This run uses the IHP SG13G2 PDK with a modified .lib file. The gates' delay, capacitance and power values were changed, so the results differ from those of the original IHP SG13G2. The other PDK files (.lef, .gds, wire RC) are unchanged.

===== config.mk =====
export PLATFORM = ihp-sg13g2
export DESIGN_NAME = approx_add_sched
export DESIGN_NICKNAME = d
export VERILOG_FILES = /design/src/rtl/approx_add_sched.sv
export SDC_FILE = /design/constraint.sdc
export NUM_CORES = 1
export LEC_CHECK = 0
export ABC_AREA = 1
export BUFFER_PORTS_ARGS = -buffer_cell sg13g2_buf_2
export CAP_MARGIN = 0
export CORE_ASPECT_RATIO = 0.75
export CORE_UTILIZATION = 55
export DETAILED_ROUTE_END_ITERATION = 16
export LIB_FILES = /design/modified/sg13g2_stdcell_typ_1p20V_25C.lib
export PLACE_DENSITY_LB_ADDON = 0.08
export SLEW_MARGIN = 10
export SYNTH_ARGS = -nofsm -noshare
export SYNTH_HDL_FRONTEND = slang
export SYNTH_SLANG_ARGS = --single-unit

===== constraint.sdc =====
create_clock -name clk -period 9.7 [get_ports clk]
set_input_delay 1.455 -clock clk [delete_from_list [all_inputs] [get_ports clk]]
set_output_delay 1.455 -clock clk [all_outputs]
set_load 0.1 [all_outputs]

===== src/rtl/approx_add_sched.sv =====
// Two-requester round-robin front end feeding an approximate/exact adder pair,
// with a one-entry result buffer and saturating error statistics.
module approx_add_sched #(
   parameter int unsigned WIDTH       = 16,
   parameter int unsigned APPROX_BITS = 11
) (
   input  logic             clk,
   input  logic             rst_n,
   input  logic             req0_valid,
   output logic             req0_ready,
   input  logic [WIDTH-1:0] req0_a,
   input  logic [WIDTH-1:0] req0_b,
   input  logic             req1_valid,
   output logic             req1_ready,
   input  logic [WIDTH-1:0] req1_a,
   input  logic [WIDTH-1:0] req1_b,
   output logic             res_valid,
   input  logic             res_ready,
   output logic             res_src,
   output logic [WIDTH:0]   res_approx,
   output logic [WIDTH:0]   res_exact,
   output logic [WIDTH:0]   res_err,
   input  logic             stat_clr,
   output logic [31:0]      stat_total,
   output logic [31:0]      stat_errs
);

   logic             r_res_valid;
   logic             r_res_src;
   logic [WIDTH:0]   r_res_approx;
   logic [WIDTH:0]   r_res_exact;
   logic [WIDTH:0]   r_res_err;
   logic             r_last;
   logic [31:0]      r_total;
   logic [31:0]      r_errs;

   logic             w_can;
   logic             w_sel1;
   logic             w_accept;
   logic [WIDTH-1:0] w_a;
   logic [WIDTH-1:0] w_b;
   logic [WIDTH:0]   w_approx;
   logic [WIDTH:0]   w_exact;
   logic [WIDTH:0]   w_err;

   assign w_can = ~r_res_valid | res_ready;

   // Each ready looks only at the other requester's valid and the last grant,
   // so it never depends on its own valid; rst_n forces both low in reset.
   assign req0_ready = rst_n & w_can & (~req1_valid | r_last);
   assign req1_ready = rst_n & w_can & (~req0_valid | ~r_last);

   assign w_sel1   = req1_valid & (~req0_valid | ~r_last);
   assign w_accept = (req0_valid & req0_ready) | (req1_valid & req1_ready);
   assign w_a      = w_sel1 ? req1_a : req0_a;
   assign w_b      = w_sel1 ? req1_b : req0_b;

   always_comb begin
      logic c;
      c        = 1'b0;
      w_approx = '0;
      for (int unsigned i = 0; i < WIDTH; i++) begin
         if (i < APPROX_BITS) begin
            w_approx[i] = ~w_a[i] & (w_b[i] | c);
            c           = w_a[i] | w_b[i];
         end else begin
            w_approx[i] = w_a[i] ^ w_b[i] ^ c;
            c           = (w_a[i] & w_b[i]) | (c & (w_a[i] ^ w_b[i]));
         end
      end
      w_approx[WIDTH] = c;
   end

   assign w_exact = {1'b0, w_a} + {1'b0, w_b};
   assign w_err   = (w_exact >= w_approx) ? (w_exact - w_approx) : (w_approx - w_exact);

   always_ff @(posedge clk or negedge rst_n) begin
      if (!rst_n) begin
         r_res_valid  <= 1'b0;
         r_res_src    <= 1'b0;
         r_res_approx <= '0;
         r_res_exact  <= '0;
         r_res_err    <= '0;
         r_last       <= 1'b1;
      end else if (w_accept) begin
         r_res_valid  <= 1'b1;
         r_res_src    <= w_sel1;
         r_res_approx <= w_approx;
         r_res_exact  <= w_exact;
         r_res_err    <= w_err;
         r_last       <= w_sel1;
      end else if (res_ready) begin
         r_res_valid  <= 1'b0;
      end
   end

   always_ff @(posedge clk or negedge rst_n) begin
      if (!rst_n) begin
         r_total <= '0;
         r_errs  <= '0;
      end else if (stat_clr) begin
         r_total <= '0;
         r_errs  <= '0;
      end else if (w_accept) begin
         if (r_total != '1) r_total <= r_total + 32'd1;
         if ((w_err != '0) && (r_errs != '1)) r_errs <= r_errs + 32'd1;
      end
   end

   assign res_valid  = r_res_valid;
   assign res_src    = r_res_src;
   assign res_approx = r_res_approx;
   assign res_exact  = r_res_exact;
   assign res_err    = r_res_err;
   assign stat_total = r_total;
   assign stat_errs  = r_errs;

endmodule


===== ihp-sg13g2_excerpts/config.mk =====
# Excerpt of ihp-sg13g2/config.mk
# The design's config.mk overrides what is set with ?=.
export DONT_USE_CELLS += \
sg13g2_lgcp_1 \
sg13g2_sighold \
sg13g2_slgcp_1 \
sg13g2_dfrbp_2
export IO_PLACER_V ?= Metal2
export IO_PLACER_H ?= Metal3
export CORE_MARGIN ?= 17.5
export PLACE_DENSITY ?= 0.65
export MIN_ROUTING_LAYER    ?= Metal2
export MAX_ROUTING_LAYER    ?= Metal5

===== ihp-sg13g2_excerpts/tech.lef =====
# Excerpt of ihp-sg13g2/lef/sg13g2_tech.lef
LAYER Metal2
  TYPE ROUTING ;
  DIRECTION VERTICAL ;
  PITCH 0.48 ;
  WIDTH 0.20 ;
END Metal2
LAYER Metal3
  TYPE ROUTING ;
  DIRECTION HORIZONTAL ;
  PITCH 0.42 ;
  WIDTH 0.20 ;
END Metal3
LAYER Metal4
  TYPE ROUTING ;
  DIRECTION VERTICAL ;
  PITCH 0.48 ;
  WIDTH 0.20 ;
END Metal4
LAYER Metal5
  TYPE ROUTING ;
  DIRECTION HORIZONTAL ;
  PITCH 0.42 ;
  WIDTH 0.20 ;
END Metal5
# Excerpt of ihp-sg13g2/lef/sg13g2_stdcell.lef
SITE CoreSite
  CLASS CORE ;
  SIZE 0.48 BY 3.78 ;
END CoreSite

===== ihp-sg13g2_excerpts/setRC.tcl =====
# Excerpt of ihp-sg13g2/setRC.tcl
# Resistance in kohm and capacitance in pF, per um of wire. Final timing uses extracted values instead.
set_layer_rc -layer Metal2 -resistance 2.53519E-03 -capacitance 1.69121E-04
set_layer_rc -layer Metal3 -resistance 1.54329E-03 -capacitance 1.82832E-04
set_layer_rc -layer Metal4 -resistance 6.31424E-04 -capacitance 1.66454E-04
set_layer_rc -layer Metal5 -resistance 6.84051E-04 -capacitance 8.57431E-05
set_wire_rc -signal -resistance 2.07259E-03 -capacitance 1.73072E-04
set_wire_rc -clock -resistance 2.48603E-03 -capacitance 1.44812E-04

===== ihp-sg13g2_excerpts/modified/cells.lib =====
/* Modified .lib (not the original IHP SG13G2 values) */
/* Excerpt of the modified library that the flow read. It holds, for a selection of cell families,
   the type with the most total area after synthesis (run 1). Some cells of the worst setup path
   after synthesis (run 1) are included. Some of that path's arcs have their delay table, with only
   the index points near the path's slews and loads. Further tables are examples, with their first
   few index points only. Everything else is left out. */
/* /design/modified/sg13g2_stdcell_typ_1p20V_25C.lib (modified) */
library (sg13g2_stdcell_typ_1p20V_25C) {
  delay_model : table_lookup;
  capacitive_load_unit (1,pf);
  leakage_power_unit : "1pW";
  time_unit : "1ns";
  voltage_unit : "1V";
  nom_voltage : 1.2;
  power_lut_template (POWER_7x7ds1) {
    variable_1 : input_transition_time;
    variable_2 : total_output_net_capacitance;
  }
  lu_table_template (TIMING_DELAY_7x7ds1) {
    variable_1 : input_net_transition;
    variable_2 : total_output_net_capacitance;
  }
  power_lut_template (passive_POWER_7x1ds1) {
    variable_1 : input_transition_time;
  }
  cell (sg13g2_a21oi_1) {
    area : 9.072;
    cell_leakage_power : 249.56;
    pin (Y) {
      direction : "output";
      function : "!((A1*A2)+B1)";
      timing () {
        related_pin : "A1";
        timing_sense : negative_unate;
        timing_type : combinational;
        cell_rise (TIMING_DELAY_7x7ds1) {
          index_1 ("0.0186, 0.0966");
          index_2 ("0.001, 0.0234");
          values ( \
            "0.073649, 0.280564", \
            "0.114057, 0.331524" \
          );
        }
      }
    }
    pin (A1) {
      direction : "input";
      capacitance : 0.00316462;
      rise_capacitance : 0.00313522;
      fall_capacitance : 0.00319402;
    }
    pin (A2) {
      direction : "input";
      capacitance : 0.00320196;
      rise_capacitance : 0.00325061;
      fall_capacitance : 0.00315332;
    }
    pin (B1) {
      direction : "input";
      capacitance : 0.0030222;
      rise_capacitance : 0.00309624;
      fall_capacitance : 0.00294818;
    }
  }
  cell (sg13g2_and3_1) {
    area : 12.7008;
    cell_leakage_power : 277.191;
    pin (X) {
      direction : "output";
      function : "(A*B*C)";
      timing () {
        related_pin : "A";
        timing_sense : positive_unate;
        timing_type : combinational;
        cell_rise (TIMING_DELAY_7x7ds1) {
          index_1 ("0.0186, 0.0966, 0.174");
          index_2 ("0.001, 0.0234");
          values ( \
            "0.150134, 0.276398", \
            "0.203239, 0.330356", \
            "0.241898, 0.371578" \
          );
        }
      }
    }
    pin (A) {
      direction : "input";
      capacitance : 0.00284001;
      rise_capacitance : 0.00283203;
      fall_capacitance : 0.00284797;
    }
    pin (B) {
      direction : "input";
      capacitance : 0.00281614;
      rise_capacitance : 0.00286331;
      fall_capacitance : 0.00276896;
    }
    pin (C) {
      direction : "input";
      capacitance : 0.00282518;
      rise_capacitance : 0.0028858;
      fall_capacitance : 0.00276455;
    }
  }
  cell (sg13g2_buf_1) {
    area : 7.2576;
    cell_leakage_power : 127.968;
    pin (X) {
      direction : "output";
      function : "A";
    }
    pin (A) {
      direction : "input";
      capacitance : 0.00221812;
      rise_capacitance : 0.00224688;
      fall_capacitance : 0.00218937;
    }
  }
  cell (sg13g2_buf_8) {
    area : 23.5872;
    pin (X) {
      direction : "output";
      function : "A";
      timing () {
        related_pin : "A";
        timing_sense : positive_unate;
        timing_type : combinational;
        cell_rise (TIMING_DELAY_7x7ds1) {
          index_1 ("0.0186, 0.0966");
          index_2 ("0.001, 0.1872");
          values ( \
            "0.0988906, 0.227818", \
            "0.165811, 0.29682" \
          );
        }
      }
    }
    pin (A) {
      direction : "input";
      capacitance : 0.00839446;
      rise_capacitance : 0.00853467;
      fall_capacitance : 0.00825427;
    }
  }
  cell (sg13g2_dfrbpq_1) {
    area : 48.9888;
    cell_leakage_power : 627.935;
    pin (Q) {
      direction : "output";
      function : "IQ";
      timing () {
        related_pin : "CLK";
        timing_sense : non_unate;
        timing_type : rising_edge;
        cell_rise (TIMING_DELAY_7x7ds1) {
          index_1 ("0.0186, 0.0966");
          index_2 ("0.001, 0.0234");
          values ( \
            "0.228216, 0.323472", \
            "0.283069, 0.379165" \
          );
        }
      }
    }
    pin (CLK) {
      direction : "input";
      capacitance : 0.00337901;
      rise_capacitance : 0.00362261;
      fall_capacitance : 0.00309481;
      internal_power () {
        rise_power (passive_POWER_7x1ds1) {
          index_1 ("0.0186, 0.0966, 0.174");
          values ( \
            "0.0112677, 0.0108737, 0.0109006" \
          );
        }
      }
    }
    pin (D) {
      direction : "input";
      capacitance : 0.00173194;
      rise_capacitance : 0.00171963;
      fall_capacitance : 0.00174426;
    }
    pin (RESET_B) {
      direction : "input";
      capacitance : 0.00620573;
      rise_capacitance : 0.00621784;
      fall_capacitance : 0.00619562;
    }
    ff (IQ,IQN) {
      clear : "RESET_B'";
      clocked_on : "CLK";
      next_state : "D";
    }
  }
  cell (sg13g2_inv_1) {
    area : 5.4432;
    cell_leakage_power : 89.4645;
    pin (Y) {
      direction : "output";
      function : "!(A)";
      timing () {
        related_pin : "A";
        timing_sense : negative_unate;
        timing_type : combinational;
        cell_rise (TIMING_DELAY_7x7ds1) {
          index_1 ("0.0186, 0.0966, 0.174");
          index_2 ("0.001, 0.0234");
          values ( \
            "0.0333148, 0.137533", \
            "0.0645301, 0.206354", \
            "0.0801241, 0.260869" \
          );
        }
      }
    }
    pin (A) {
      direction : "input";
      capacitance : 0.00335492;
      rise_capacitance : 0.00341546;
      fall_capacitance : 0.00329438;
    }
  }
  cell (sg13g2_mux2_1) {
    area : 18.144;
    cell_leakage_power : 251.266;
    pin (X) {
      direction : "output";
      function : "(!S*A0)+(S*A1)";
      timing () {
        related_pin : "A0";
        timing_sense : positive_unate;
        timing_type : combinational;
        cell_rise (TIMING_DELAY_7x7ds1) {
          index_1 ("0.0186, 0.0966");
          index_2 ("0.001, 0.0234");
          values ( \
            "0.0979808, 0.185564", \
            "0.142025, 0.230021" \
          );
        }
      }
    }
    pin (A0) {
      direction : "input";
      capacitance : 0.00330885;
      rise_capacitance : 0.00335938;
      fall_capacitance : 0.00325832;
    }
    pin (A1) {
      direction : "input";
      capacitance : 0.00343269;
      rise_capacitance : 0.00348301;
      fall_capacitance : 0.00338236;
    }
    pin (S) {
      direction : "input";
      capacitance : 0.00600987;
      rise_capacitance : 0.00606494;
      fall_capacitance : 0.0059548;
    }
  }
  cell (sg13g2_nand2_1) {
    area : 7.2576;
    cell_leakage_power : 116.994;
    pin (Y) {
      direction : "output";
      function : "!(A*B)";
      internal_power () {
        related_pin : "B";
        rise_power (POWER_7x7ds1) {
          index_1 ("0.0186, 0.0966");
          index_2 ("0.001, 0.0234, 0.039");
          values ( \
            "0.00303068, 0.0032599, 0.00322156", \
            "0.00279366, 0.0030484, 0.00305648" \
          );
        }
      }
    }
    pin (A) {
      direction : "input";
      capacitance : 0.00303023;
      rise_capacitance : 0.00307402;
      fall_capacitance : 0.00298643;
    }
    pin (B) {
      direction : "input";
      capacitance : 0.00312703;
      rise_capacitance : 0.00325083;
      fall_capacitance : 0.00300321;
    }
  }
  cell (sg13g2_nand3b_1) {
    area : 12.7008;
    pin (Y) {
      direction : "output";
      function : "!(!A_N*B*C)";
      timing () {
        related_pin : "B";
        timing_sense : negative_unate;
        timing_type : combinational;
        cell_fall (TIMING_DELAY_7x7ds1) {
          index_1 ("0.0186, 0.0966, 0.174");
          index_2 ("0.001, 0.0234");
          values ( \
            "0.06073, 0.207814", \
            "0.0875101, 0.244014", \
            "0.105857, 0.277603" \
          );
        }
      }
    }
    pin (A_N) {
      direction : "input";
      capacitance : 0.00233369;
      rise_capacitance : 0.00236515;
      fall_capacitance : 0.00230222;
    }
    pin (B) {
      direction : "input";
      capacitance : 0.00312174;
      rise_capacitance : 0.00323273;
      fall_capacitance : 0.00301075;
    }
    pin (C) {
      direction : "input";
      capacitance : 0.00313933;
      rise_capacitance : 0.00326671;
      fall_capacitance : 0.00301196;
    }
  }
  cell (sg13g2_nor2_1) {
    area : 7.2576;
    cell_leakage_power : 120.239;
    pin (Y) {
      direction : "output";
      function : "!(A+B)";
      timing () {
        related_pin : "B";
        timing_sense : negative_unate;
        timing_type : combinational;
        cell_rise (TIMING_DELAY_7x7ds1) {
          index_1 ("0.0186, 0.0966, 0.174");
          index_2 ("0.001, 0.0234");
          values ( \
            "0.0492667, 0.233359", \
            "0.0810624, 0.282431", \
            "0.0982371, 0.328664" \
          );
        }
      }
    }
    pin (A) {
      direction : "input";
      capacitance : 0.00285824;
      rise_capacitance : 0.00283145;
      fall_capacitance : 0.00288503;
    }
    pin (B) {
      direction : "input";
      capacitance : 0.00274392;
      rise_capacitance : 0.0028132;
      fall_capacitance : 0.00267462;
    }
  }
  cell (sg13g2_o21ai_1) {
    area : 9.072;
    cell_leakage_power : 203.89;
    pin (Y) {
      direction : "output";
      function : "!((A1+A2)*B1)";
      timing () {
        related_pin : "A2";
        timing_sense : negative_unate;
        timing_type : combinational;
        cell_rise (TIMING_DELAY_7x7ds1) {
          index_1 ("0.0186, 0.0966");
          index_2 ("0.001, 0.0234");
          values ( \
            "0.0777835, 0.287764", \
            "0.116904, 0.335149" \
          );
        }
      }
      internal_power () {
        related_pin : "B1";
        rise_power (POWER_7x7ds1) {
          index_1 ("0.0186, 0.0966");
          index_2 ("0.001, 0.0234");
          values ( \
            "0.00160531, 0.00209212", \
            "0.00145993, 0.00186839" \
          );
        }
      }
    }
    pin (A1) {
      direction : "input";
      capacitance : 0.00350641;
      rise_capacitance : 0.00360275;
      fall_capacitance : 0.00341008;
    }
    pin (A2) {
      direction : "input";
      capacitance : 0.00347422;
      rise_capacitance : 0.00366864;
      fall_capacitance : 0.00327981;
    }
    pin (B1) {
      direction : "input";
      capacitance : 0.00333802;
      rise_capacitance : 0.0034316;
      fall_capacitance : 0.00324443;
    }
  }
  cell (sg13g2_or2_1) {
    area : 9.072;
    cell_leakage_power : 117.193;
    pin (X) {
      direction : "output";
      function : "(A+B)";
      timing () {
        related_pin : "A";
        timing_sense : positive_unate;
        timing_type : combinational;
        cell_rise (TIMING_DELAY_7x7ds1) {
          index_1 ("0.0966, 0.174, 0.3294");
          index_2 ("0.001, 0.0234");
          values ( \
            "0.167419, 0.28645", \
            "0.21032, 0.330907", \
            "0.272417, 0.396397" \
          );
        }
      }
    }
    pin (A) {
      direction : "input";
      capacitance : 0.00227125;
      rise_capacitance : 0.00226256;
      fall_capacitance : 0.00227993;
    }
    pin (B) {
      direction : "input";
      capacitance : 0.00211335;
      rise_capacitance : 0.00216104;
      fall_capacitance : 0.00206565;
    }
  }
  cell (sg13g2_tielo) {
    area : 7.2576;
    cell_leakage_power : 125.53;
    pin (L_LO) {
      direction : "output";
      function : "0";
    }
  }
  cell (sg13g2_xnor2_1) {
    area : 14.5152;
    cell_leakage_power : 436.278;
    pin (Y) {
      direction : "output";
      function : "!(A^B)";
      timing () {
        related_pin : "A";
        timing_sense : non_unate;
        timing_type : combinational;
        cell_rise (TIMING_DELAY_7x7ds1) {
          index_1 ("0.0186, 0.0966, 0.174");
          index_2 ("0.001, 0.0234, 0.039");
          values ( \
            "0.100089, 0.343004, 0.508478", \
            "0.150766, 0.402193, 0.568337", \
            "0.182247, 0.453315, 0.620895" \
          );
        }
      }
    }
    pin (A) {
      direction : "input";
      capacitance : 0.0069148;
      rise_capacitance : 0.00695563;
      fall_capacitance : 0.00687398;
    }
    pin (B) {
      direction : "input";
      capacitance : 0.00625862;
      rise_capacitance : 0.00628482;
      fall_capacitance : 0.00623242;
    }
  }
}

Results with the modified .lib:
Use of the excerpt's cells after synthesis (run 1)
{ "synth_cells_by_type": {"columns": ["cell_type", "n", "total_area_um2"], "rows": [
  ["dfrbpq_1", 113, 5535.7],
  ["nand2_1", 255, 1850.7],
  ["o21ai_1", 105, 952.6],
  ["inv_1", 146, 794.7],
  ["nor2_1", 49, 355.6],
  ["a21oi_1", 24, 217.7],
  ["buf_1", 28, 203.2],
  ["mux2_1", 9, 163.3],
  ["buf_8", 6, 141.5],
  ["nand3b_1", 10, 127.0],
  ["xnor2_1", 8, 116.1],
  ["or2_1", 10, 90.7],
  ["and3_1", 5, 63.5],
  ["tielo", 1, 7.3],
  ["other types (19)", 297, 2973.8],
  ["total", 1066, 13593.4]
]} }

Slew, load and delay along the worst setup path after synthesis (run 1)
Ideal clock, no wire load.
{ "synth_path_start": {"path_type": "input -> register", "input_arrival_ns": 1.4550} }
{ "synth_path_arcs": {"columns": ["cell_type", "pins", "edge_in_out", "input_transition_ns", "fanout", "load_cap_pF", "cell_delay_ns"], "rows": [
  ["buf_4", "A->X", "rise->rise", 0.0000, 9, 0.0325, 0.1531],
  ["nand2_2", "B->Y", "rise->fall", 0.0857, 1, 0.0082, 0.0773],
  ["buf_8", "A->X", "fall->fall", 0.0501, 9, 0.0322, 0.1577],
  ["buf_8", "A->X", "fall->fall", 0.0505, 10, 0.0357, 0.1603],
  ["buf_8", "A->X", "fall->fall", 0.0528, 10, 0.0314, 0.1595],
  ["o21ai_1", "A2->Y", "fall->rise", 0.0502, 4, 0.0118, 0.1968],
  ["or2_1", "A->X", "rise->rise", 0.2043, 1, 0.0026, 0.2311],
  ["buf_2", "A->X", "rise->rise", 0.0516, 4, 0.0129, 0.1596],
  ["nand2_1", "A->Y", "rise->fall", 0.0694, 2, 0.0063, 0.0757],
  ["inv_1", "A->Y", "fall->rise", 0.0607, 2, 0.0095, 0.0975],
  ["nand2_2", "B->Y", "rise->fall", 0.0870, 3, 0.0090, 0.0796],
  ["nand3_1", "A->Y", "fall->rise", 0.0508, 3, 0.0092, 0.0666],
  ["[7 not listed]", null, null, null, null, null, null],
  ["inv_2", "A->Y", "fall->rise", 0.0802, 2, 0.0092, 0.0746],
  ["nand2_2", "A->Y", "rise->fall", 0.0605, 4, 0.0118, 0.0707],
  ["nor2_1", "B->Y", "fall->rise", 0.0583, 3, 0.0096, 0.1396],
  ["nand3b_1", "B->Y", "rise->fall", 0.1422, 1, 0.0030, 0.1130],
  ["nand2_1", "A->Y", "fall->rise", 0.0715, 2, 0.0051, 0.0556],
  ["nand2b_2", "A_N->Y", "rise->rise", 0.0592, 1, 0.0085, 0.1077],
  ["buf_8", "A->X", "rise->rise", 0.0478, 6, 0.0203, 0.1374],
  ["nand2_2", "A->Y", "rise->fall", 0.0442, 1, 0.0082, 0.0558],
  ["buf_8", "A->X", "fall->fall", 0.0476, 10, 0.0568, 0.1710],
  ["buf_16", "A->X", "fall->fall", 0.0661, 10, 0.0496, 0.1671],
  ["nand3_1", "A->Y", "fall->rise", 0.0473, 1, 0.0031, 0.0442],
  ["nand2_1", "A->Y", "rise->fall", 0.0564, 1, 0.0017, 0.0482]
]} }
{ "synth_capture": {"arrival_time_ns": 4.7454, "required_time_ns": 9.5191, "path_slack_ns": 4.7737} }

Results with the modified .lib:
==> results of run 1 <==
-- cell usage after synthesis --
cell type  instances  area share
mux2_1             9       0.012
nor2_2             7      0.0056
buf_2              8      0.0053
o21ai_1          105       0.070
buf_8              6       0.010
nor2b_1            7      0.0047
nand2_2           21       0.017
or2_1             10      0.0067
nand2_1          255        0.14
and3_1             5      0.0047
buf_4              2      0.0021
tielo              1     0.00053
nor3_1            19       0.013
and2_1             2      0.0013
nand4_1           15       0.012
xor2_1             1      0.0011
xnor2_1            8      0.0085
a21oi_1           24       0.016
a22oi_1            1     0.00080
nand2b_1          60       0.040
buf_1             28       0.015
inv_1            146       0.058
nand3_1          118       0.079
nand2b_2          11       0.012
inv_2              4      0.0021
nor2b_2            5      0.0047
nand3b_1          10      0.0093
nor2_1            49       0.026
nor4_1             5      0.0040
a21o_1             8      0.0075
buf_16             2      0.0067
dfrbpq_1         113        0.41
inv_4              1     0.00080
-- registers in the layout (all words and copies together) (netlist names) --
register	flops
res_valid	1
res_approx	17
res_exact	17
res_src	1
stat_errs	32
res_err	12
stat_total	32
r_last	1
-- layout make-up --
class	instances	area (um2)	share of cell area
sequential	113	5540	0.327
inverter	151	835	0.0493
clock buffer	64	1720	0.102
multi-input combinational	755	6680	0.394
timing repair buffer	248	2130	0.126
tie	5	36.3	0.00214
-- placed cells by master (no fill, tap or decap) --
cell	count
buf_1	65
a21o_1	8
inv_1	146
nor2b_2	5
nor2_2	7
tielo	5
dfrbpq_1	113
nor4_1	5
nand3b_1	10
xor2_1	1
and2_1	2
nor3_1	19
buf_2	183
mux2_1	9
nand2_2	21
nand2b_1	60
and3_1	5
buf_8	33
inv_4	1
or2_1	10
o21ai_1	105
nand4_1	15
nand3_1	118
buf_4	15
a21oi_1	24
nor2b_1	7
buf_16	16
nand2_1	255
a22oi_1	1
nand2b_2	11
nor2_1	49
inv_2	4
xnor2_1	8
-- cell families after synthesis --
kind of cell	after synthesis	synth area share
other	1	0.000534
AOI/OAI and AO/OA	138	0.0944
xor gates and xnor gates	9	0.00961
muxes	9	0.0120
and+or+nand+nor	599	0.375
buffers and inverters	197	0.101
DFF	113	0.407
-- stage by stage --
| stage | setup slack, ns | total power (uW) | util |
|---|---|---|---|
| 3_5_place_dp | 2.52 | 1370 | 0.636 |
| 3_3_place_gp | 2.74 | 1360 | 0.636 |
| 4_1_cts | 3.24 | 2150 | 0.708 |
| 6_report | 3.18 | 2150 | 0.708 |
| 5_1_grt | 2.60 | 2230 | 0.708 |
| 2_1_floorplan | 4.77 | 1250 | - |
-- per-layer routing --
layer   global-route usage  vias up  wire [um]  share of wire
Metal5                   0        -          0              0
Metal3               0.181       99      14000           0.48
Metal2               0.254     3386      14900           0.51
Metal4             0.00111        0        539          0.018
Metal1                   -     4011          -              -
-- report_power, final --
group          switching, uW  internal [uW]
logic                    430            179
registers               25.2            728
clock network            210            576
-- worst max-delay path, delay by kind of cell --
family	cells	cell delay, ns
buffers and inverters	13	3.87
AND/OR/NAND/NOR	15	1.66
AO/OA/AOI/OAI	1	0.07
-- path summary, 6_finish.rpt --
kind,startpoint,endpoint,slack (ns),cells past startpoint
max in group asynchronous,rst_n,res_approx[4],5.84,6
max reg2reg,r_last,stat_errs[5],3.63,29
min in group asynchronous,rst_n,res_approx[15],1.15,1
max,req0_valid,stat_errs[5],3.18,29
min reg2reg,res_err[5],res_err[5],0.42,2
min,res_err[5],res_err[5],0.42,2
==> summary.txt, run 1 <==
Critical path
  • Worst-path maximum fanout: 8
  • CP peak stage delay: around 0.49 ns
  • Worst Path Arrival: 7.05 ns
  • Worst Setup Start Kind: primary input
  • WP data required: 10.24 ns
  • CP dominant cell by count: buf_1
  • CP Class: in2reg
  • Crit path capture type: flip-flop
  • Slowest CP cell: buf_1

STA
  • Hold_ws: 0.416 ns
  • Period Utilization, post-route: 0.672
  • Final hold viol count: 0
  • Clk_skew: 0.0142 ns
  • Fmax: 153 MHz
  • RSZ-0062 raised after global routing: no
  • Final TNS setup: 0 ns
  • # setup viols final: 0
  • Max-slew violation count: 0
  • Least-Margin Pin Slew: 0.519 ns
  • Max-fanout violation count: 1
  • Tmin final: 6.52 ns
  • Slew HR: 0.793

Outcome
  • Failing checks: fanout limit
  • Outcome: finished with violations

Placed design
  • Final RePlAce weighted congestion: 0.569
  • Cell total after placement: about 1300
  • DP Wirelength: 23100 um
  • Area after DPL: 15200 um2
  • Port bufs: ~180

Die
  • Core footprint: roughly 24000 um2
  • Starting Density: 0.568
  • Die height: 171 um
  • Die Area: about 37000 um2
  • Well Taps: 0
  • Die extent in x: between 200 and 250 um
  • Num rows: 35
  • Top-level I/O count: between 150 and 200

Global route
  • Largest net degree at the start of global routing: 17
  • Initial antenna violation count: 0
  • First-pass GRT wire length: 47700 um
  • Total track usage: 0.107
  • Remaining Overflow, GRT: 0
  • Vias in the first global route: 7770

Clocking
  • CTS resizes: 0
  • Clock Pin Slew Worst Setup and Hold Paths: roughly 0.040 ns
  • Number of buffers inserted by hold repair at cts: 0
  • Worst-Skew Late Latency: 0.72 ns
  • # Post-CTS Setup Buffers: 0
  • H-tree Lvls: 5
  • CTS tree: built
  • TritonCTS Buffers: around 50
  • CTS Sinks: 113
  • Root Buffer: buf_8
  • Max Buffers Root-to-Sink: 3

Power
  • Peak VDD IR: 3.08 mV
  • Power Dens Cells: 127 nW/um2
  • LEAKAGE: roughly 0.99 uW

Detailed routing
  • Initial DRC Count: between 300 and 400
  • Drt wl/cell: approximately 22 um
  • Drt first pass iters: 4
  • Via-to-Cell Ratio: around 5.6
  • Via Count: roughly 7500
  • Drt total wl: 29500 um
  • DRT antenna net count: 0
  • # DRC: 0

Layout
  • Ratio of cells with drive above 1 in the final layout: 0.222
  • Layout Cells excl Fill: 1336
  • Fillers: 1186
  • Area growth from synthesis to layout: 24.6%
  • Final net count: around 1400
  • Diode count: 0
  • Design area: 16900 um2

Run
  • MaxCap Viol Count: 0

Logic synthesis
  • Seq cells post-synth: 113
  • Mapped Area: about 14000 um2
  • YS warnings: 1
  • Syn Area/Cell: 12.8 um2
  • Seq/Total Area, Yosys: 0.407
  • Unique masters post-synth: 33
  • Post-Synthesis Cells: 1066

Hold path
  • Hold Path Class: reg2reg
(Power assumes the default switching activity.)
==> inputs of run 2 (changes only) <==
==> constraint.sdc (replaced) <==
create_clock -name clk -period 6.73 [get_ports clk]
set_input_delay 1.0095 -clock clk [delete_from_list [all_inputs] [get_ports clk]]
set_output_delay 1.0095 -clock clk [all_outputs]
set_load 0.1 [all_outputs]
Results with the modified .lib:
==> summary.txt, run 2 (synthesis results as in run 1) <==
Clocking
  • Clock Pin Slew Worst Setup and Hold Paths: 0.05 ns (about the same)
  • TritonCTS Buffers: 49 (unchanged)
  • CTS Sinks: 113 (unchanged)
  • Worst-Skew Late Latency: 0.72 ns (about the same)
  • H-tree Lvls: 5 (unchanged)
  • Number of buffers inserted by hold repair at cts: 0 (unchanged)
  • Max Buffers Root-to-Sink: 3 (unchanged)
  • # Post-CTS Setup Buffers: 0 (unchanged)
  • CTS tree: built
  • CTS resizes: 0 (unchanged)
  • Root Buffer: buf_8

Layout
  • Commonest cells after routing, fill and taps aside: nand2_1 (255), buf_2 (183), inv_1 (146), nand3_1 (118), dfrbpq_1 (113)
  • Commonest non-fill, non-tap cell in the layout: nand2_1
  • Ratio of cells with drive above 1 in the final layout: 0.222 (+0.000332)
  • Final net count: 1391 (-0.14%)
  • Design area: 16900 um2 (about the same)
  • Fillers: 1180 (-0.51%)
  • Area growth from synthesis to layout: 24.5% (about the same)
  • Layout Cells excl Fill: 1334 (-0.15%)
  • Diode count: 0 (unchanged)

Placed design
  • DP Wirelength: 23300 um (+1.0%)
  • Final RePlAce weighted congestion: 0.559 (-1.8%)
  • Post-Place Setup Slack: 0.891 ns (-1.63 ns)
  • Port bufs: 183 (unchanged)
  • Cell total after placement: 1270 (-0.16%)
  • Area after DPL: 15200 um2 (about the same)

Outcome
  • Failing checks: fanout limit
  • Outcome: finished with violations

Global route
  • Largest net degree at the start of global routing: 17 (unchanged)
  • Remaining Overflow, GRT: 0 (unchanged)
  • First-pass GRT wire length: 47700 um (about the same)
  • Total track usage: 0.107 (+0.000158)
  • Vias in the first global route: 7871 (+1.3%)
  • Initial antenna violation count: 0 (unchanged)

Die
  • Die extent in x: 217 um (unchanged)
  • Core footprint: 23900 um2 (unchanged)
  • Die height: 171 um (unchanged)
  • Well Taps: 0 (unchanged)
  • Top-level I/O count: 189 (unchanged)
  • Starting Density: 0.568 (unchanged)
  • Num rows: 35 (unchanged)
  • Die Area: 37100 um2 (unchanged)

Hold path
  • Hold Path Class: reg2reg
  • Min-delay src: res_err[3]

Power
  • Internal power: 2140 uW (+44%)
  • Sw Ratio: 0.309 (-0.000574)
  • Net Sw Power: 956 uW (+44%)
  • Part of the power in registers: 0.351 (about the same)
  • Power Dens Cells: 183 nW/um2 (+44%)
  • Peak VDD IR: 6.12 mV (+99%)
  • LEAKAGE: 1.00 uW (+0.75%)
  • Clk pwr share: 0.366 (about the same)
  • Comb pwr share: 0.283 (about the same)

STA
  • Hold_ws: 0.418 ns (+0.00230 ns)
  • # setup viols final: 0 (unchanged)
  • Max-fanout violation count: 1 (unchanged)
  • Setup WS post-layout: 1.63 ns (-1.55 ns)
  • Slew HR: 0.762 (-0.0314)
  • Max-slew violation count: 0 (unchanged)
  • Final hold viol count: 0 (unchanged)
  • Clk_skew: 0.0159 ns (+0.00171 ns)
  • Final TNS setup: 0 ns (unchanged)
  • Fmax: approximately 200 MHz
  • RSZ-0062 raised after global routing: no
  • Tmin final: 5.10 ns
  • Period Utilization, post-route: 0.758
  • Least-Margin Pin Slew: 0.598 ns (+0.0787 ns)

Detailed routing
  • Via Count: 7430 (-0.88%)
  • Drt first pass iters: 4 (unchanged)
  • Via-to-Cell Ratio: 5.57 (-0.73%)
  • Initial DRC Count: 348 (+2.7%)
  • DRT antenna net count: 0 (unchanged)
  • # DRC: 0 (unchanged)
  • Drt total wl: 29500 um (-0.21%)
  • Drt wl/cell: 22.1 um (about the same)

Critical path
  • Crit path from: req0_valid
  • Worst Path Arrival: 5.65 ns (-1.40 ns)
  • Worst-path maximum fanout: 8 (unchanged)
  • WP data required: 7.27 ns (-2.97 ns)
  • Reg2reg start: r_last
  • Worst Setup Start Kind: primary input
  • Crit path capture type: flip-flop
  • CP Class: in2reg

Run
  • MaxCap Viol Count: 0 (unchanged)
## run 2: changes by cell type in the layout (fill, tap and decap cells not counted)
cell | previous run | this run
buf_1 | 65 | 63
## run 2: per-layer routing
layer   global-route usage  routed length, um
Metal2               0.253              15100
Metal3               0.183              13800
Metal4                   0                560
Metal5                   0                  0
## run 2: final timing paths
path / end / slack (ns) / cells past startpoint
max in group asynchronous: stat_total[19] / 3.83 / 5
worst min-delay path: res_err[3] / 0.42 / 2
worst max register to register: stat_errs[20] / 1.68 / 27
worst max-delay path: stat_errs[20] / 1.63 / 27
worst min register to register: res_err[3] / 0.42 / 2
min in group asynchronous: res_err[5] / 0.79 / 1
## run 2: power by group through the flow
stage	clock [uW]	combinational (uW)	sequential (uW)
detailed placement	0	875	1100
global placement	0	866	1100
global route	1180	942	1100
finish	1130	877	1090
floorplan	0	395	1410
CTS	1140	878	1090
## run 2: worst max-delay path, cell delays in order
cell      delay (ns)
buf_2           0.11
nand2_2         0.13
nand2_2         0.11
buf_1           0.33
buf_1           0.40
buf_1           0.39
buf_1           0.38
nand2b_1        0.11
o21ai_1         0.12
or2_1           0.29
nand2_1         0.07
inv_1           0.06
nand2_1         0.10
nand2_1         0.07
nand2_2         0.10
nand2_1         0.08
nand2_1         0.12
nand2_1         0.12
inv_1           0.10
nand3b_1        0.07
nand2_1         0.08
nand2b_2        0.23
nand2_2         0.14
buf_1           0.26
buf_1           0.42
nand3_1         0.16
nand2_1         0.06
## run 2: per-stage QoR
| stage | total power (uW) | util |
|---|---|---|
| after global placement | 1960 | 0.635 |
| final | 3100 | 0.707 |
| after detailed placement | 1970 | 0.635 |
| after global routing | 3220 | 0.707 |
| after CTS | 3100 | 0.707 |
| after floorplan | 1810 | - |
## run 2: cell type report
class,instances,area (um2),share of cell area
clock buffers,64,1720,0.102
inverters,151,835,0.0493
multi-input cells,755,6680,0.395
flip-flops and latches,113,5540,0.327
tie cells,5,36.3,0.00214
repair buffers,246,2120,0.125
==> inputs of run 3 (changes only) <==
==> constraint.sdc (replaced) <==
create_clock -name clk -period 5.16 [get_ports clk]
set_input_delay 0.774 -clock clk [delete_from_list [all_inputs] [get_ports clk]]
set_output_delay 0.774 -clock clk [all_outputs]
set_load 0.1 [all_outputs]
Results with the modified .lib:
==> summary.txt, run 3 (synthesis results as in run 1) <==
Detailed routing
  • # DRC: 0 (unchanged)
  • DRT antenna net count: 0 (unchanged)
  • Via Count: 7437 (+0.094%)
  • Metal2 wire length: 14900 um (-1.5%)
  • Drt total wl: 29500 um (+0.21%)
  • Metal4 wire len: 713 um (+27%)
  • Drt first pass iters: 4 (unchanged)
  • DR WL Metal3: 13900 um (+0.97%)
  • Drt wl/cell: 22.0 um (-0.38%)
  • Initial DRC Count: 381 (+9.5%)
  • Via-to-Cell Ratio: 5.54 (-0.50%)

Critical path
  • CP peak stage delay: 0.36 ns (-0.06 ns)
  • Crit path capture type: flip-flop
  • Crit path from: r_last
  • WP data required: 5.71 ns (-1.56 ns)
  • Worst Setup Start Kind: flip-flop
  • Reg2reg start: r_last
  • Slowest CP cell: buf_2
  • CP bufs+invs: 5 (-4)
  • CP dominant cell by count: nand2_1
  • Worst-path maximum fanout: 8 (unchanged)
  • Top delay family on crit path: simple AND/OR/NAND/NOR gates
  • CP Class: reg2reg
  • Worst Path Arrival: 5.11 ns (-0.54 ns)

Power
  • Sw Ratio: 0.309 (about the same)
  • Clk pwr share: 0.365 (about the same)
  • Peak VDD IR: 6.50 mV (+6.2%)
  • Net Sw Power: 1250 uW (+31%)
  • Power Dens Cells: 238 nW/um2 (+30%)
  • Internal power: 2800 uW (+31%)
  • LEAKAGE: 0.978 uW (-2.2%)
  • Part of the power in registers: 0.350 (about the same)
  • Comb pwr share: 0.285 (+0.002)

STA
  • Final hold viol count: 0 (unchanged)
  • Slew HR: 0.797 (+0.0358)
  • Least-Margin Pin Slew: 0.508 ns (-0.0896 ns)
  • Max-fanout violation count: 1 (unchanged)
  • Hold_ws: 0.307 ns (-0.111 ns)
  • RSZ-0062 raised after global routing: yes
  • Fmax: 219 MHz
  • # setup viols final: 0 (unchanged)
  • Max-slew violation count: 0 (unchanged)
  • Setup WS post-layout: 0.597 ns (-1.03 ns)
  • Clk_skew: 0.0202 ns (+0.00434 ns)
  • Period Utilization, post-route: 0.884
  • Tmin final: 4.56 ns

Layout
  • Commonest non-fill, non-tap cell in the layout: nand2_1
  • Diode count: 0 (unchanged)
  • Design area: 17000 um2 (+0.55%)
  • Util after Layout: 0.711 (+0.00387)
  • Ratio of cells with drive above 1 in the final layout: 0.227 (+0.00464)
  • Layout Cells excl Fill: 1342 (+0.60%)
  • Final net count: 1399 (+0.58%)
  • Commonest cells after routing, fill and taps aside: nand2_1 (255), buf_2 (189), inv_1 (146), nand3_1 (118), dfrbpq_1 (113)
  • Area growth from synthesis to layout: 25.2%

Die
  • Top-level I/O count: 189 (unchanged)
  • Die height: 171 um (unchanged)
  • Die extent in x: 217 um (unchanged)
  • Die Area: 37100 um2 (unchanged)
  • Num rows: 35 (unchanged)
  • Core footprint: 23900 um2 (unchanged)
  • Well Taps: 0 (unchanged)
  • Starting Density: 0.568 (unchanged)

Global route
  • Initial antenna violation count: 0 (unchanged)
  • First-pass GRT wire length: 47000 um (-1.4%)
  • Largest net degree at the start of global routing: 17 (unchanged)
  • Total track usage: 0.106 (-0.000710)
  • Vias in the first global route: 7599 (-3.5%)
  • Remaining Overflow, GRT: 0 (unchanged)

Clocking
  • Number of buffers inserted by hold repair at cts: 0 (unchanged)
  • CTS resizes: 0 (unchanged)
  • H-tree Lvls: 5 (unchanged)
  • Worst-Skew Late Latency: 0.73 ns (about the same)
  • Clock Pin Slew Worst Setup and Hold Paths: 0.05 ns (about the same)
  • Max Buffers Root-to-Sink: 3 (unchanged)
  • CTS Sinks: 113 (unchanged)
  • # Post-CTS Setup Buffers: 0 (unchanged)
  • TritonCTS Buffers: 49 (unchanged)
  • CTS tree: built
  • Root Buffer: buf_8

Outcome
  • Failing checks: fanout limit
  • Outcome: finished with violations

Hold path
  • Min-delay src: res_ready
  • Hold Path Class: in2reg

Placed design
  • Area after DPL: 15300 um2 (+0.55%)
  • Final RePlAce weighted congestion: 0.564 (+0.86%)
  • Cell total after placement: 1278 (+0.63%)
  • Port bufs: 183 (unchanged)
  • Post-Place Setup Slack: 0.0700 ns (-0.821 ns)
  • DP Wirelength: 23200 um (-0.36%)

Run
  • MaxCap Viol Count: 0 (unchanged)
## run 3: final timing paths
kind	to	slack, ns	cells after the start
max	stat_errs[8]	0.60	33
min	res_valid	0.31	2
max reg2reg	stat_errs[8]	0.60	33
min reg2reg	res_err[1]	0.42	2
max in group asynchronous	res_approx[7]	2.16	6
min in group asynchronous	stat_errs[7]	0.54	1
## run 3: area by class of cell
class	count	area (um2)
Fill cell	1202	6920
Inverter	151	835
Tie cell	5	36.3
Sequential cell	113	5540
Timing Repair Buffer	254	2210
Multi-Input combinational cell	755	6680
Clock buffer	64	1720
## run 3: power groups by stage
stage,clock (uW),sequential (uW),combinational (uW)
5_1_grt,1540,1430,1230
2_1_floorplan,0,1840,516
4_1_cts,1480,1420,1150
3_5_place_dp,0,1430,1150
3_3_place_gp,0,1430,1140
6_report,1480,1420,1150
## run 3: per-layer routing
layer | global-route usage | part of all wire
Metal2 | 0.252 | 0.50
Metal3 | 0.182 | 0.47
Metal4 | 0.000246 | 0.024
Metal5 | 0 | 0
## run 3: worst reg2reg max path: cells and delay by family, from the launching register on
family	cells	stage delay, ns
simple gates	28	3.00
buf+inv	5	1.08
flops	1	0.29
## run 3: stage by stage
stage / TNS (ns) / power [uW]
4_1_cts: 0 / 4050
6_report: 0 / 4040
3_3_place_gp: 0 / 2570
3_5_place_dp: 0 / 2580
5_1_grt: -0.00374 / 4200
2_1_floorplan: 0 / 2360
